<file path="src/rtl/disp_src_sel_io.sv">
// ----------------------------------------------------------------------------
// disp_src_sel_io
//
// Display-source selector for the seven-segment path. Holds a CPU-writable
// display register (channel 0, byte-enable writes) and registers one of NCH
// channels onto disp_num. Channel PC_CH is shown right-shifted by PC_SHIFT
// (byte PC -> word PC). A freeze input holds the display and the scan state
// while still letting the CPU register take writes.
//
// Optional feature (compile-time macro DISP_AUTO_SCAN_EN):
//   defined   : auto-scan rotates cur_ch through all channels, dwelling
//               2**SCAN_DIV clock cycles per channel, pulsing scan_tick on
//               each advance.
//   undefined : manual only; auto_mode is ignored, scan_tick is tied to 0.
//
// All registers update on the FALLING edge of clk; reset is asynchronous,
// active-high.
//
// Ports:
//   clk          in   1        clock (falling-edge active)
//   reset        in   1        asynchronous active-high reset
//   cpu_we       in   1        CPU write strobe
//   cpu_be       in   DW/8     byte enables for cpu_data (bit i -> byte i)
//   cpu_data     in   DW       CPU write data
//   test_select  in   SELW     manual channel select
//   auto_mode    in   1        1 = auto-scan, 0 = manual
//   freeze       in   1        1 = hold disp_num, cur_ch and scan state
//   test_bus     in   NCH*DW   channel k on [k*DW +: DW]; slice 0 unused
//   disp_num     out  DW       registered display value
//   cur_ch       out  SELW     channel currently shown (registered)
//   scan_tick    out  1        one-cycle pulse when auto-scan advances
// ----------------------------------------------------------------------------
module disp_src_sel_io #(
    parameter int          DW       = 32,
    parameter int          NCH      = 8,
    parameter int          SELW     = 3,
    parameter int          PC_CH    = 1,
    parameter int          PC_SHIFT = 2,
    parameter logic [31:0] RST_VAL  = 32'h12345678,
    parameter int          SCAN_DIV = 24
) (
    input  logic                clk,
    input  logic                reset,
    input  logic                cpu_we,
    input  logic [DW/8-1:0]     cpu_be,
    input  logic [DW-1:0]       cpu_data,
    input  logic [SELW-1:0]     test_select,
    input  logic                auto_mode,
    input  logic                freeze,
    input  logic [NCH*DW-1:0]   test_bus,
    output logic [DW-1:0]       disp_num,
    output logic [SELW-1:0]     cur_ch,
    output logic                scan_tick
);

    localparam int NB = DW / 8;

    logic [DW-1:0]   cpu_reg;
    logic [DW-1:0]   cpu_reg_next;
    logic [DW-1:0]   man_val;
    logic [DW-1:0]   cur_val;
    logic [SELW-1:0] cur_ch_adv;
    logic            sel_ok;
    logic            mode_auto;
    logic            scan_wrap;

    // Slice 0 of test_bus is replaced by the CPU register.
    logic unused_bus0;
    assign unused_bus0 = ^test_bus[DW-1:0];

    // Channel value. Channel 0 is the post-write CPU register, so a write is
    // visible on disp_num at the same edge it lands.
    function automatic logic [DW-1:0] ch_val(input logic [SELW-1:0]   k,
                                             input logic [DW-1:0]     reg_next,
                                             input logic [NCH*DW-1:0] bus);
        ch_val = reg_next;
        for (int c = 1; c < NCH; c++) begin
            if (int'(k) == c) begin
                if (c == PC_CH) ch_val = bus[c*DW +: DW] >> PC_SHIFT;
                else            ch_val = bus[c*DW +: DW];
            end
        end
    endfunction

    always_comb begin
        cpu_reg_next = cpu_reg;
        for (int i = 0; i < NB; i++) begin
            if (cpu_we && cpu_be[i]) cpu_reg_next[i*8 +: 8] = cpu_data[i*8 +: 8];
        end
    end

    assign man_val    = ch_val(test_select, cpu_reg_next, test_bus);
    assign cur_val    = ch_val(cur_ch, cpu_reg_next, test_bus);
    assign sel_ok     = int'(test_select) < NCH;
    assign cur_ch_adv = (cur_ch == SELW'(NCH - 1)) ? '0 : cur_ch + 1'b1;

`ifdef DISP_AUTO_SCAN_EN
    logic [SCAN_DIV-1:0] scan_cnt;

    assign mode_auto = auto_mode;
    assign scan_wrap = (scan_cnt == '1);

    // Dwell counter. Held at 0 in manual mode so entering auto mode always
    // starts a full dwell on the current channel. Wraps naturally at all-ones.
    always_ff @(negedge clk or posedge reset) begin
        if (reset) begin
            scan_cnt  <= '0;
            scan_tick <= 1'b0;
        end else if (freeze) begin
            scan_tick <= 1'b0;
        end else if (mode_auto) begin
            scan_cnt  <= scan_cnt + 1'b1;
            scan_tick <= scan_wrap;
        end else begin
            scan_cnt  <= '0;
            scan_tick <= 1'b0;
        end
    end
`else
    logic                unused_auto;
    logic [SCAN_DIV-1:0] unused_scan_w;

    assign mode_auto     = 1'b0;
    assign scan_wrap     = 1'b0;
    assign scan_tick     = 1'b0;
    assign unused_scan_w = '0;
    assign unused_auto   = auto_mode;
`endif

    always_ff @(negedge clk or posedge reset) begin
        if (reset) begin
            cpu_reg  <= RST_VAL[DW-1:0];
            disp_num <= RST_VAL[DW-1:0];
            cur_ch   <= '0;
        end else begin
            // CPU writes are accepted regardless of freeze or selection.
            cpu_reg <= cpu_reg_next;
            if (freeze) begin
                disp_num <= disp_num;
                cur_ch   <= cur_ch;
            end else if (mode_auto) begin
                // Display follows the channel already shown, so it trails a
                // channel advance by one edge and stays live meanwhile.
                disp_num <= cur_val;
                if (scan_wrap) cur_ch <= cur_ch_adv;
            end else if (sel_ok) begin
                cur_ch   <= test_select;
                disp_num <= man_val;
            end
        end
    end

endmodule
</file>
<file path="config.mk">
export PLATFORM = ihp-sg13g2
export DESIGN_NAME = disp_src_sel_io
export DESIGN_NICKNAME = d
export VERILOG_FILES = /design/src/rtl/disp_src_sel_io.sv
export SDC_FILE = /design/constraint.sdc
export NUM_CORES = 1
export LEC_CHECK = 0
export BUFFER_PORTS_ARGS = -buffer_cell sg13g2_buf_4
export CORE_ASPECT_RATIO = 1.2
export CORE_MARGIN = 30
export CORE_UTILIZATION = 52
export DETAILED_ROUTE_END_ITERATION = 6
export MAX_ROUTING_LAYER = Metal4
export PLACE_DENSITY_LB_ADDON = 0.08
export SLEW_MARGIN = 20
export SYNTH_ARGS = -nofsm -noshare
export SYNTH_HDL_FRONTEND = slang
export SYNTH_SLANG_ARGS = --single-unit
</file>
<file path="constraint.sdc">
create_clock -name clk -period 3.3 [get_ports clk]
set_clock_uncertainty 0.2 [all_clocks]
set_input_delay 0.495 -clock clk [delete_from_list [all_inputs] [get_ports clk]]
set_output_delay 0.495 -clock clk [all_outputs]
set_load 0.05 [all_outputs]
</file>
<file path="ihp-sg13g2_excerpts/config.mk">
# Some lines of ihp-sg13g2/config.mk
# A value set with ?= is a default, which the design's own settings replace.
export DONT_USE_CELLS += \
sg13g2_lgcp_1 \
sg13g2_sighold \
sg13g2_slgcp_1 \
sg13g2_dfrbp_2
export CORE_MARGIN ?= 17.5
export PLACE_DENSITY ?= 0.65
export MIN_ROUTING_LAYER    ?= Metal2
export MAX_ROUTING_LAYER    ?= Metal5
</file>
<file path="ihp-sg13g2_excerpts/tech.lef">
# Some lines of ihp-sg13g2/lef/sg13g2_tech.lef
LAYER Metal2
  TYPE ROUTING ;
  DIRECTION VERTICAL ;
  PITCH 0.48 ;
  WIDTH 0.20 ;
END Metal2
LAYER Metal3
  TYPE ROUTING ;
  DIRECTION HORIZONTAL ;
  PITCH 0.42 ;
  WIDTH 0.20 ;
END Metal3
LAYER Metal4
  TYPE ROUTING ;
  DIRECTION VERTICAL ;
  PITCH 0.48 ;
  WIDTH 0.20 ;
END Metal4
LAYER Metal5
  TYPE ROUTING ;
  DIRECTION HORIZONTAL ;
  PITCH 0.42 ;
  WIDTH 0.20 ;
END Metal5
# Some lines of ihp-sg13g2/lef/sg13g2_stdcell.lef
SITE CoreSite
  CLASS CORE ;
  SIZE 0.48 BY 3.78 ;
END CoreSite
</file>
<file path="ihp-sg13g2_excerpts/setRC.tcl">
# Some lines of ihp-sg13g2/setRC.tcl
# kohm/um and pF/um, for estimates until the routed wires are extracted.
set_layer_rc -layer Metal2 -resistance 2.53519E-03 -capacitance 1.69121E-04
set_layer_rc -layer Metal3 -resistance 1.54329E-03 -capacitance 1.82832E-04
set_layer_rc -layer Metal4 -resistance 6.31424E-04 -capacitance 1.66454E-04
set_layer_rc -layer Metal5 -resistance 6.84051E-04 -capacitance 8.57431E-05
set_wire_rc -signal -resistance 2.07259E-03 -capacitance 1.73072E-04
set_wire_rc -clock -resistance 2.48603E-03 -capacitance 1.44812E-04
</file>
<file path="ihp-sg13g2_excerpts/cells.lib">
/* An excerpt, not the whole library; the values are those that the flow read. Cells: for some kinds
   of gate, the type with the most instances after synthesis of run 1. Everything else is left out.
   */
/* ihp-sg13g2/lib/sg13g2_stdcell_typ_1p20V_25C.lib */
library (sg13g2_stdcell_typ_1p20V_25C) {
  delay_model : table_lookup;
  capacitive_load_unit (1,pf);
  leakage_power_unit : "1pW";
  time_unit : "1ns";
  voltage_unit : "1V";
  nom_temperature : 25;
  nom_voltage : 1.2;
  operating_conditions (sg13g2_stdcell_typ_1p20V_25C) {
    process : 1;
    temperature : 25;
    voltage : 1.2;
  }
  cell (sg13g2_a221oi_1) {
    area : 14.5152;
    cell_leakage_power : 157.856;
    pin (Y) {
      direction : "output";
      function : "!((A1*A2)+(B1*B2)+C1)";
    }
    pin (A1) {
      direction : "input";
      capacitance : 0.00296655;
    }
    pin (A2) {
      direction : "input";
      capacitance : 0.00300247;
    }
    pin (B1) {
      direction : "input";
      capacitance : 0.00292453;
    }
    pin (B2) {
      direction : "input";
      capacitance : 0.00302059;
    }
    pin (C1) {
      direction : "input";
      capacitance : 0.0028559;
    }
  }
  cell (sg13g2_dfrbpq_1) {
    area : 48.9888;
    cell_leakage_power : 510.516;
    pin (Q) {
      direction : "output";
      function : "IQ";
    }
    pin (CLK) {
      direction : "input";
      capacitance : 0.00276968;
    }
    pin (D) {
      direction : "input";
      capacitance : 0.00141962;
    }
    pin (RESET_B) {
      direction : "input";
      capacitance : 0.00508666;
    }
    ff (IQ,IQN) {
      clear : "RESET_B'";
      clocked_on : "CLK";
      next_state : "D";
    }
  }
  cell (sg13g2_o21ai_1) {
    area : 9.072;
    cell_leakage_power : 126.64;
    pin (Y) {
      direction : "output";
      function : "!((A1+A2)*B1)";
    }
    pin (A1) {
      direction : "input";
      capacitance : 0.00337155;
    }
    pin (A2) {
      direction : "input";
      capacitance : 0.0033406;
    }
    pin (B1) {
      direction : "input";
      capacitance : 0.00320963;
    }
  }
}
</file>
# [Yosys cells after proc, flatten, opt, wreduce, memory -nomap -nowiden]
# Cells that the tools add are included.
# Widths: inputs -> output; s select.
[classes] n_eq_ne=7 mux=11 reduce_logical=4
[ops] operator="$mux 32" count=7
[ops] operator="$mux 8" count=4
[ops] operator="$eq 3x3->1 const B" count=4
[ops] operator="$eq 3x2->1 const B" count=2
[ops] operator="$logic_and 1x1->1" count=4
[ops] operator="$eq 3x1->1 const B" count=1
[word_totals] reg_bits=67 input_bits=300 out_inout_bits=36 word_cells=25

# [Logic depth before layout (Yosys ltp)]
# Gate-level depths: netlist of run 1.
[depth] depth_word=9 ltp_mapped=8 mapped_depth_nobuf=5

# [Cells and area after synthesis of run 1, for the excerpt's cell types]
[synth_cell_usage] cell="o21ai_1" count=71 area_um2=644.1
[synth_cell_usage] cell="dfrbpq_1" count=67 area_um2=3282.2
[synth_cell_usage] cell="a221oi_1" count=67 area_um2=972.5
[synth_cell_usage] cell="types not in the excerpt (30)" count=491 area_um2=5092.3
[synth_cell_usage] cell="all cells" count=696 area_um2=9991.2

==> summary.txt, run 1 <==
Run status
  – Status: complete, but fails checks
  – Violated checks: max-fanout violations

Layout
  – Layout area overhead: 62.83%
  – Design Area, Final: 16270 um2
  – Share of layout cells above drive strength 1: between 30% and 40%
  – Finished Layout Cells: 1173
  – N_diodes: 0
  – Fin nets: roughly 1500

GRT
  – Overall Global Routing Usage: between 10% and 20%
  – Global-route wire length before repair: roughly 57000 um
  – Antenna violations before repair: 0
  – GR Overflow Total: 0
  – Vias in the first global route: between 7000 and 8000
  – Largest net degree at the start of global routing: 17

Routing
  – Metal3 wire len: between 15000 and 20000 um
  – Antenna Nets Post-Route: 0
  – DRC: 0
  – Via density: ~6.3
  – Drt first-iter violations: 669
  – First drt pass iteration count: 5
  – Wl on Metal2: between 15000 and 20000 um
  – Metal4 wire length: 3338 um
  – Post-Route WL: approximately 40000 um
  – Post-DR wirelength/cell: approximately 34 um
  – DR vias: approximately 7400

Logic synthesis
  – Mapped Area: 9992 um2
  – YS warnings: 1
  – Post-synth net total: 996
  – Yosys top cell by area: dfrbpq_1
  – Yosys reg bits: 67
  – Post-Syn Area per Cell: 14.36 um2
  – Seq/Total Area, Yosys: about 33%
  – Unique cell type count in the Yosys netlist: 33
  – Yosys top cell area share: 32.85%
  – Post-synthesis cell count: about 700
  – Largest cells by area after synthesis: dfrbpq_1, a221oi_1, mux2_1

Worst setup path
  – FF-to-FF setup slack: approximately 2200 ps
  – Critical path arrival: between 1000 and 1500 ps
  – Kind of critical path: input pin to flip-flop
  – R2r worst-path depth: 5
  – Setup crit start: test_select[0]
  – Worst EP required: roughly 1600 ps
  – Startpoint types: input pin
  – CP endpoint: disp_num[0]
  – R2r startpoint: cpu_reg[11]
  – Worst setup EP type: flip-flop
  – Worst R2R End: disp_num[11]
  – CP max FO: 8

Placed design
  – Cell Count Post-Placement: 1077
  – Post-DP Area: around 15000 um2
  – Routability Congestion: around 0.8
  – Port bufs: 299
  – DP HPWL: approximately 33000 um

Hold path
  – Worst hold path type: flip-flop to flip-flop

Floorplan
  – Initial Util: approximately 52%
  – Die Area: between 30000 and 40000 um2
  – Core area: roughly 19000 um2
  – Die H: 211.9 um
  – # Taps: 0
  – Die Wd: 186.5 um
  – Row count: 40
  – IO Count: approximately 340

Clocking
  – Hold-fix buffers at CTS: 0
  – Post-CTS sizing: 0
  – Clock slew at reported path FFs: ~30 ps
  – CTS H-tree depth: 4
  – Clock sinks: 67
  – CTS tree: built
  – Setup Buffers After CTS: 0
  – Root Driver: buf_8
  – Clk Latency, worst-skew pair: roughly 330 ps
  – Clk buf depth: 2
  – Num CTS Buffers: 17

Power
  – Internal power: 2429 uW
  – Largest vdd supply drop: between 0.005 and 0.006 V
  – Switching part of the total: 26.49%
  – Clock power frac: approximately 38%
  – Leak pwr: roughly 0.36 uW
  – Power per cell area: ~200 nW/um2
  – Flop pwr share: around 38%
  – Logic gate share of total power: 24.2%
  – Psw: a little under 900 uW

STA
  – Rel. slew slack: about nine tenths
  – Final number of max-transition violations: 0
  – Hold_ws: between 90 and 100 ps
  – RSZ-0062 raised after global routing: no
  – Fin Setup TNS: 0 ps
  – Final Hold Viols: 0
  – Max-fanout violation count: 1
  – Worst-margin pin slew: ~260 ps
  – Final setup viols: 0

Flow run
  – Max-Cap Viols: 0
## synthesized netlist by cell type, drive strengths merged
library cell	instances
or4	1
nand3	6
and2	7
nor3	11
or2	36
buf	66
nor2	43
inv	38
and3	1
dfrbpq	67
mux4	1
mux2	36
tielo	1
a22oi	18
a21o	33
a221oi	67
nand2	36
a21oi	58
o21ai	71
and4	2
nor2b	22
nand2b	64
nor4	11
## power groups by stage
stage	sequential [uW]	clock, uW	combinational (uW)
floorplan	1310	87.8	344
global placement	1250	87.8	767
detailed placement	1260	87.8	786
CTS	1250	1240	797
global route	1260	1330	850
finish	1250	1250	801
## placed cells by master (no fill, tap or decap), types with 37 or more instances in the layout
| cell type | n |
|---|---|
| dfrbpq_1 | 67 |
| a221oi_1 | 67 |
| inv_1 | 114 |
| a21oi_1 | 53 |
| buf_1 | 75 |
| buf_2 | 37 |
| buf_4 | 308 |
| nor2_1 | 42 |
| nand2b_1 | 64 |
| o21ai_1 | 71 |
## final cells by class
| type | instances | area (um2) |
|---|---|---|
| multi-input cells | 524 | 5576 |
| flip-flops and latches | 67 | 3282 |
| inverters | 37 | 210.5 |
| clock buffers | 17 | 749.3 |
| fillers | 680 | 2818 |
| clock inverters | 80 | 435.5 |
| repair buffers | 447 | 6009 |
| tie cells | 1 | 7.258 |
## worst max-delay path: stages
cell,delay [ps]
buf_4,110
buf_2,110
buf_1,130
nor2b_1,160
o21ai_1,80
a21o_1,150
a221oi_1,190
a221oi_1,70
## worst min-delay path by stage
| stage | to | startpoint | cells after the start | slack [ps] |
|---|---|---|---|---|
| finish | disp_num[30] | disp_num[30] | 2 | 100 |
| global route | cpu_reg[12] | cpu_reg[12] | 2 | 120 |
| CTS | cpu_reg[4] | cpu_reg[4] | 2 | 100 |
| detailed placement | cpu_reg[14] | cpu_reg[14] | 2 | 90 |
| global placement | disp_num[30] | disp_num[30] | 2 | 80 |
| floorplan | cpu_reg[14] | cpu_reg[14] | 2 | 70 |
## stage by stage
stage	utilization (%)	total power, uW	worst slack (ps)
floorplan	-	1745	156.9
global placement	79.06	2109	-93.05
detailed placement	79.06	2133	-136.3
CTS	85.24	3293	190.3
global route	85.24	3441	112.0
finish	85.24	3304	143.4
## metal layers
metal | up-vias | share of wire (%) | global-route usage, %
Metal5 | - | 0 | -
Metal4 | 0 | 8.4 | 0.8812
Metal3 | 492 | 42 | 19.10
Metal2 | 3421 | 50 | 34.40
Metal1 | 3502 | - | -
## cells by family (layout without fill, tap and decap cells)
family | Yosys count | after routing | share of synthesized area (%)
AO/OA/AOI/OAI | 247 | 247 | 27.87
AND/OR/NAND/NOR | 240 | 240 | 21.01
buffers and inverters | 104 | 581 | 11.28
flip-flops | 67 | 67 | 32.85
multiplexers | 37 | 37 | 6.919
other | 1 | 1 | 0.07264
Note: power is estimated with default switching activity, not from simulation.
==> inputs of run 2 (changes only) <==
--- a/config.mk
+++ b/config.mk
@@ -11,2 +11,3 @@
 export CORE_UTILIZATION = 52
+export CTS_CLUSTER_DIAMETER = 40
 export DETAILED_ROUTE_END_ITERATION = 6
==> constraint.sdc (replaced) <==
create_clock -name clk -period 3.3 [get_ports clk]
set_clock_uncertainty 0.2 [all_clocks]
set_input_delay 0.66 -clock clk [delete_from_list [all_inputs] [get_ports clk]]
set_output_delay 0.66 -clock clk [all_outputs]
set_load 0.05 [all_outputs]
==> run 2 against run 1 <==
Against the previous run: global-route usage up 0.26 points; total power rose by 1.6%; sequential power about the same; critical path type unchanged; critical endpoint is now disp_num[1]; highest routed layer unchanged; non-clock buffer count is 45 higher; the run still ends with max-fanout violations unresolved; largest power group is now clock; flip-flop and latch count unchanged.
==> summary.txt, run 2 (synthesis gave the netlist of run 1 again) <==
Run status
  – Status: complete, but fails checks
  – Violated checks: max-fanout violations

GRT
  – Largest net degree at the start of global routing: 17 (unchanged)
  – GR Overflow Total: 0 (unchanged)
  – Vias in the first global route: 7440 (+2.1%)
  – Overall Global Routing Usage: 18.46% (+0.26 points)
  – Antenna violations before repair: 0 (unchanged)
  – Global-route wire length before repair: 57690 um (+1.1%)

Floorplan
  – # Taps: 0 (unchanged)
  – Die Area: 39520 um2 (unchanged)
  – IO Count: 336 (unchanged)
  – Initial Util: 52.35% (unchanged)
  – Die Wd: 186.5 um (unchanged)
  – Die H: 211.9 um (unchanged)
  – Core area: 19090 um2 (unchanged)
  – Row count: 40 (unchanged)

Routing
  – Via density: 6.345 (+0.37%)
  – First drt pass iteration count: 7 (+2)
  – DR vias: 7728 (+4.2%)
  – Post-DR wirelength/cell: 33.33 um (-1.2%)
  – DRC: 0 (unchanged)
  – Antenna Nets Post-Route: 0 (unchanged)
  – Drt first-iter violations: 699 (+4.5%)
  – Post-Route WL: 40600 um (+2.6%)

Layout
  – Layout fillers: 598 (-12%)
  – Layout area overhead: 68.77%
  – Design Area, Final: 16860 um2 (+3.6%)
  – Most frequent cells in the layout: buf_4, inv_1, buf_1
  – Most common cell after layout, fill and taps aside: buf_4
  – N_diodes: 0 (unchanged)
  – Area of the multi-input gates: 5597 um2 (+0.39%)
  – Share of layout cells above drive strength 1: 34.56% (+0.21 points)
  – FF/Latch Area: 3282 um2 (unchanged)
  – Fin nets: 1507 (+3.1%)

Worst setup path
  – Kind of critical path: input pin to flip-flop
  – Startpoint types: input pin
  – CP max FO: 8 (unchanged)
  – Worst setup EP type: flip-flop
  – Worst EP required: 1630 ps (about the same)
  – Critical path arrival: 1580 ps (+90 ps)

Clocking
  – CTS H-tree depth: 4 (unchanged)
  – Clock sinks: 67 (unchanged)
  – Root Driver: buf_8
  – Clk Latency, worst-skew pair: 330 ps (about the same)
  – CTS tree: built
  – Clock slew at reported path FFs: 30 ps (about the same)
  – Hold-fix buffers at CTS: 0 (unchanged)
  – Clk buf depth: 2 (unchanged)
  – Num CTS Buffers: 17 (unchanged)

Hold path
  – Worst hold path type: flip-flop to flip-flop

STA
  – RSZ-0062 raised after global routing: no
  – Worst-margin pin slew: 231.3 ps (-28.85 ps)
  – Fin Setup TNS: 0 ps (unchanged)
  – Final Hold Viols: 0 (unchanged)
  – Max-fanout violation count: 1 (unchanged)
  – Final setup viols: 0 (unchanged)
  – Final number of max-transition violations: 0 (unchanged)
  – Rel. slew slack: 90.78% (+1.2 points)
  – Setup slack after layout: 54.60 ps (-88.85 ps)

Placed design
  – DP HPWL: 33230 um (+2.2%)
  – Post-DP Area: 15580 um2 (+3.2%)
  – Pre-CTS setup slack: -350.1 ps (-213.8 ps)
  – Routability Congestion: 0.7898 (-1.3%)
  – Port bufs: 299 (unchanged)

Power
  – Largest vdd supply drop: 0.008608 V (+60%)
  – Leak pwr: 0.3442 uW (-3.9%)
  – Power per cell area: 199.0 nW/um2 (-2.0%)

Flow run
  – Max-Cap Viols: 0 (unchanged)
run 2: path summary, 6_finish.rpt:
path,from,endpoint,slack [ps],cells past startpoint
setup / recovery,test_select[0],disp_num[1],50,8
hold / removal,cpu_reg[10],cpu_reg[10],100,2
setup reg to reg,cpu_reg[15],disp_num[15],2210,4
hold reg to reg,cpu_reg[10],cpu_reg[10],100,2
max in group asynchronous,reset,cpu_reg[29],510,4
min in group asynchronous,reset,disp_num[22],2130,3
run 2: worst max-delay path, stage by stage:
cell	delay [ps]
buf_8	70
buf_4	120
buf_1	90
nor2b_1	140
o21ai_1	90
a21o_1	140
a221oi_1	180
a221oi_1	90
run 2: repair_timing:
| item | in CTS | in global routing |
|---|---|---|
| gates resized for setup | 1 | 16 |
| pin swaps | 0 | 5 |
| setup buffers | 0 | 0 |
| endpoints found under the setup margin | 3 | 9 |
| cloned | 0 | 0 |
run 2: layout make-up:
type                       instances  area share (%)
multi-input combinational        524           33.19
inverter                          37           1.248
sequential                        67           19.46
clock buffer                      17           4.444
timing repair buffer             492           39.03
clock inverter                    80           2.582
tie                                1         0.04304
run 2: layer usage:
layer   global-route usage, %  wire length [um]  vias to the layer above  share of wire [%]
Metal5                      -                 0                        -                  0
Metal4                  1.584              3416                        0                8.4
Metal3                  19.16             16980                      512                 42
Metal2                  34.48             20200                     3618                 50
Metal1                      -                 -                     3598                  -
run 2: through the flow:
stage	hold WS (ps)	power, uW	util [%]	std cells
floorplan	69.55	1747	-	696
global placement	82.25	2132	81.59	1121
detailed placement	90.22	2156	81.63	1122
CTS	97.70	3333	87.81	1218
global route	116.3	3483	88.35	1218
finish	98.54	3357	88.35	1218
run 2: where the power goes:
group          internal [uW]  switching (uW)
clock network            802             466
logic                    428             407
registers               1220            29.9
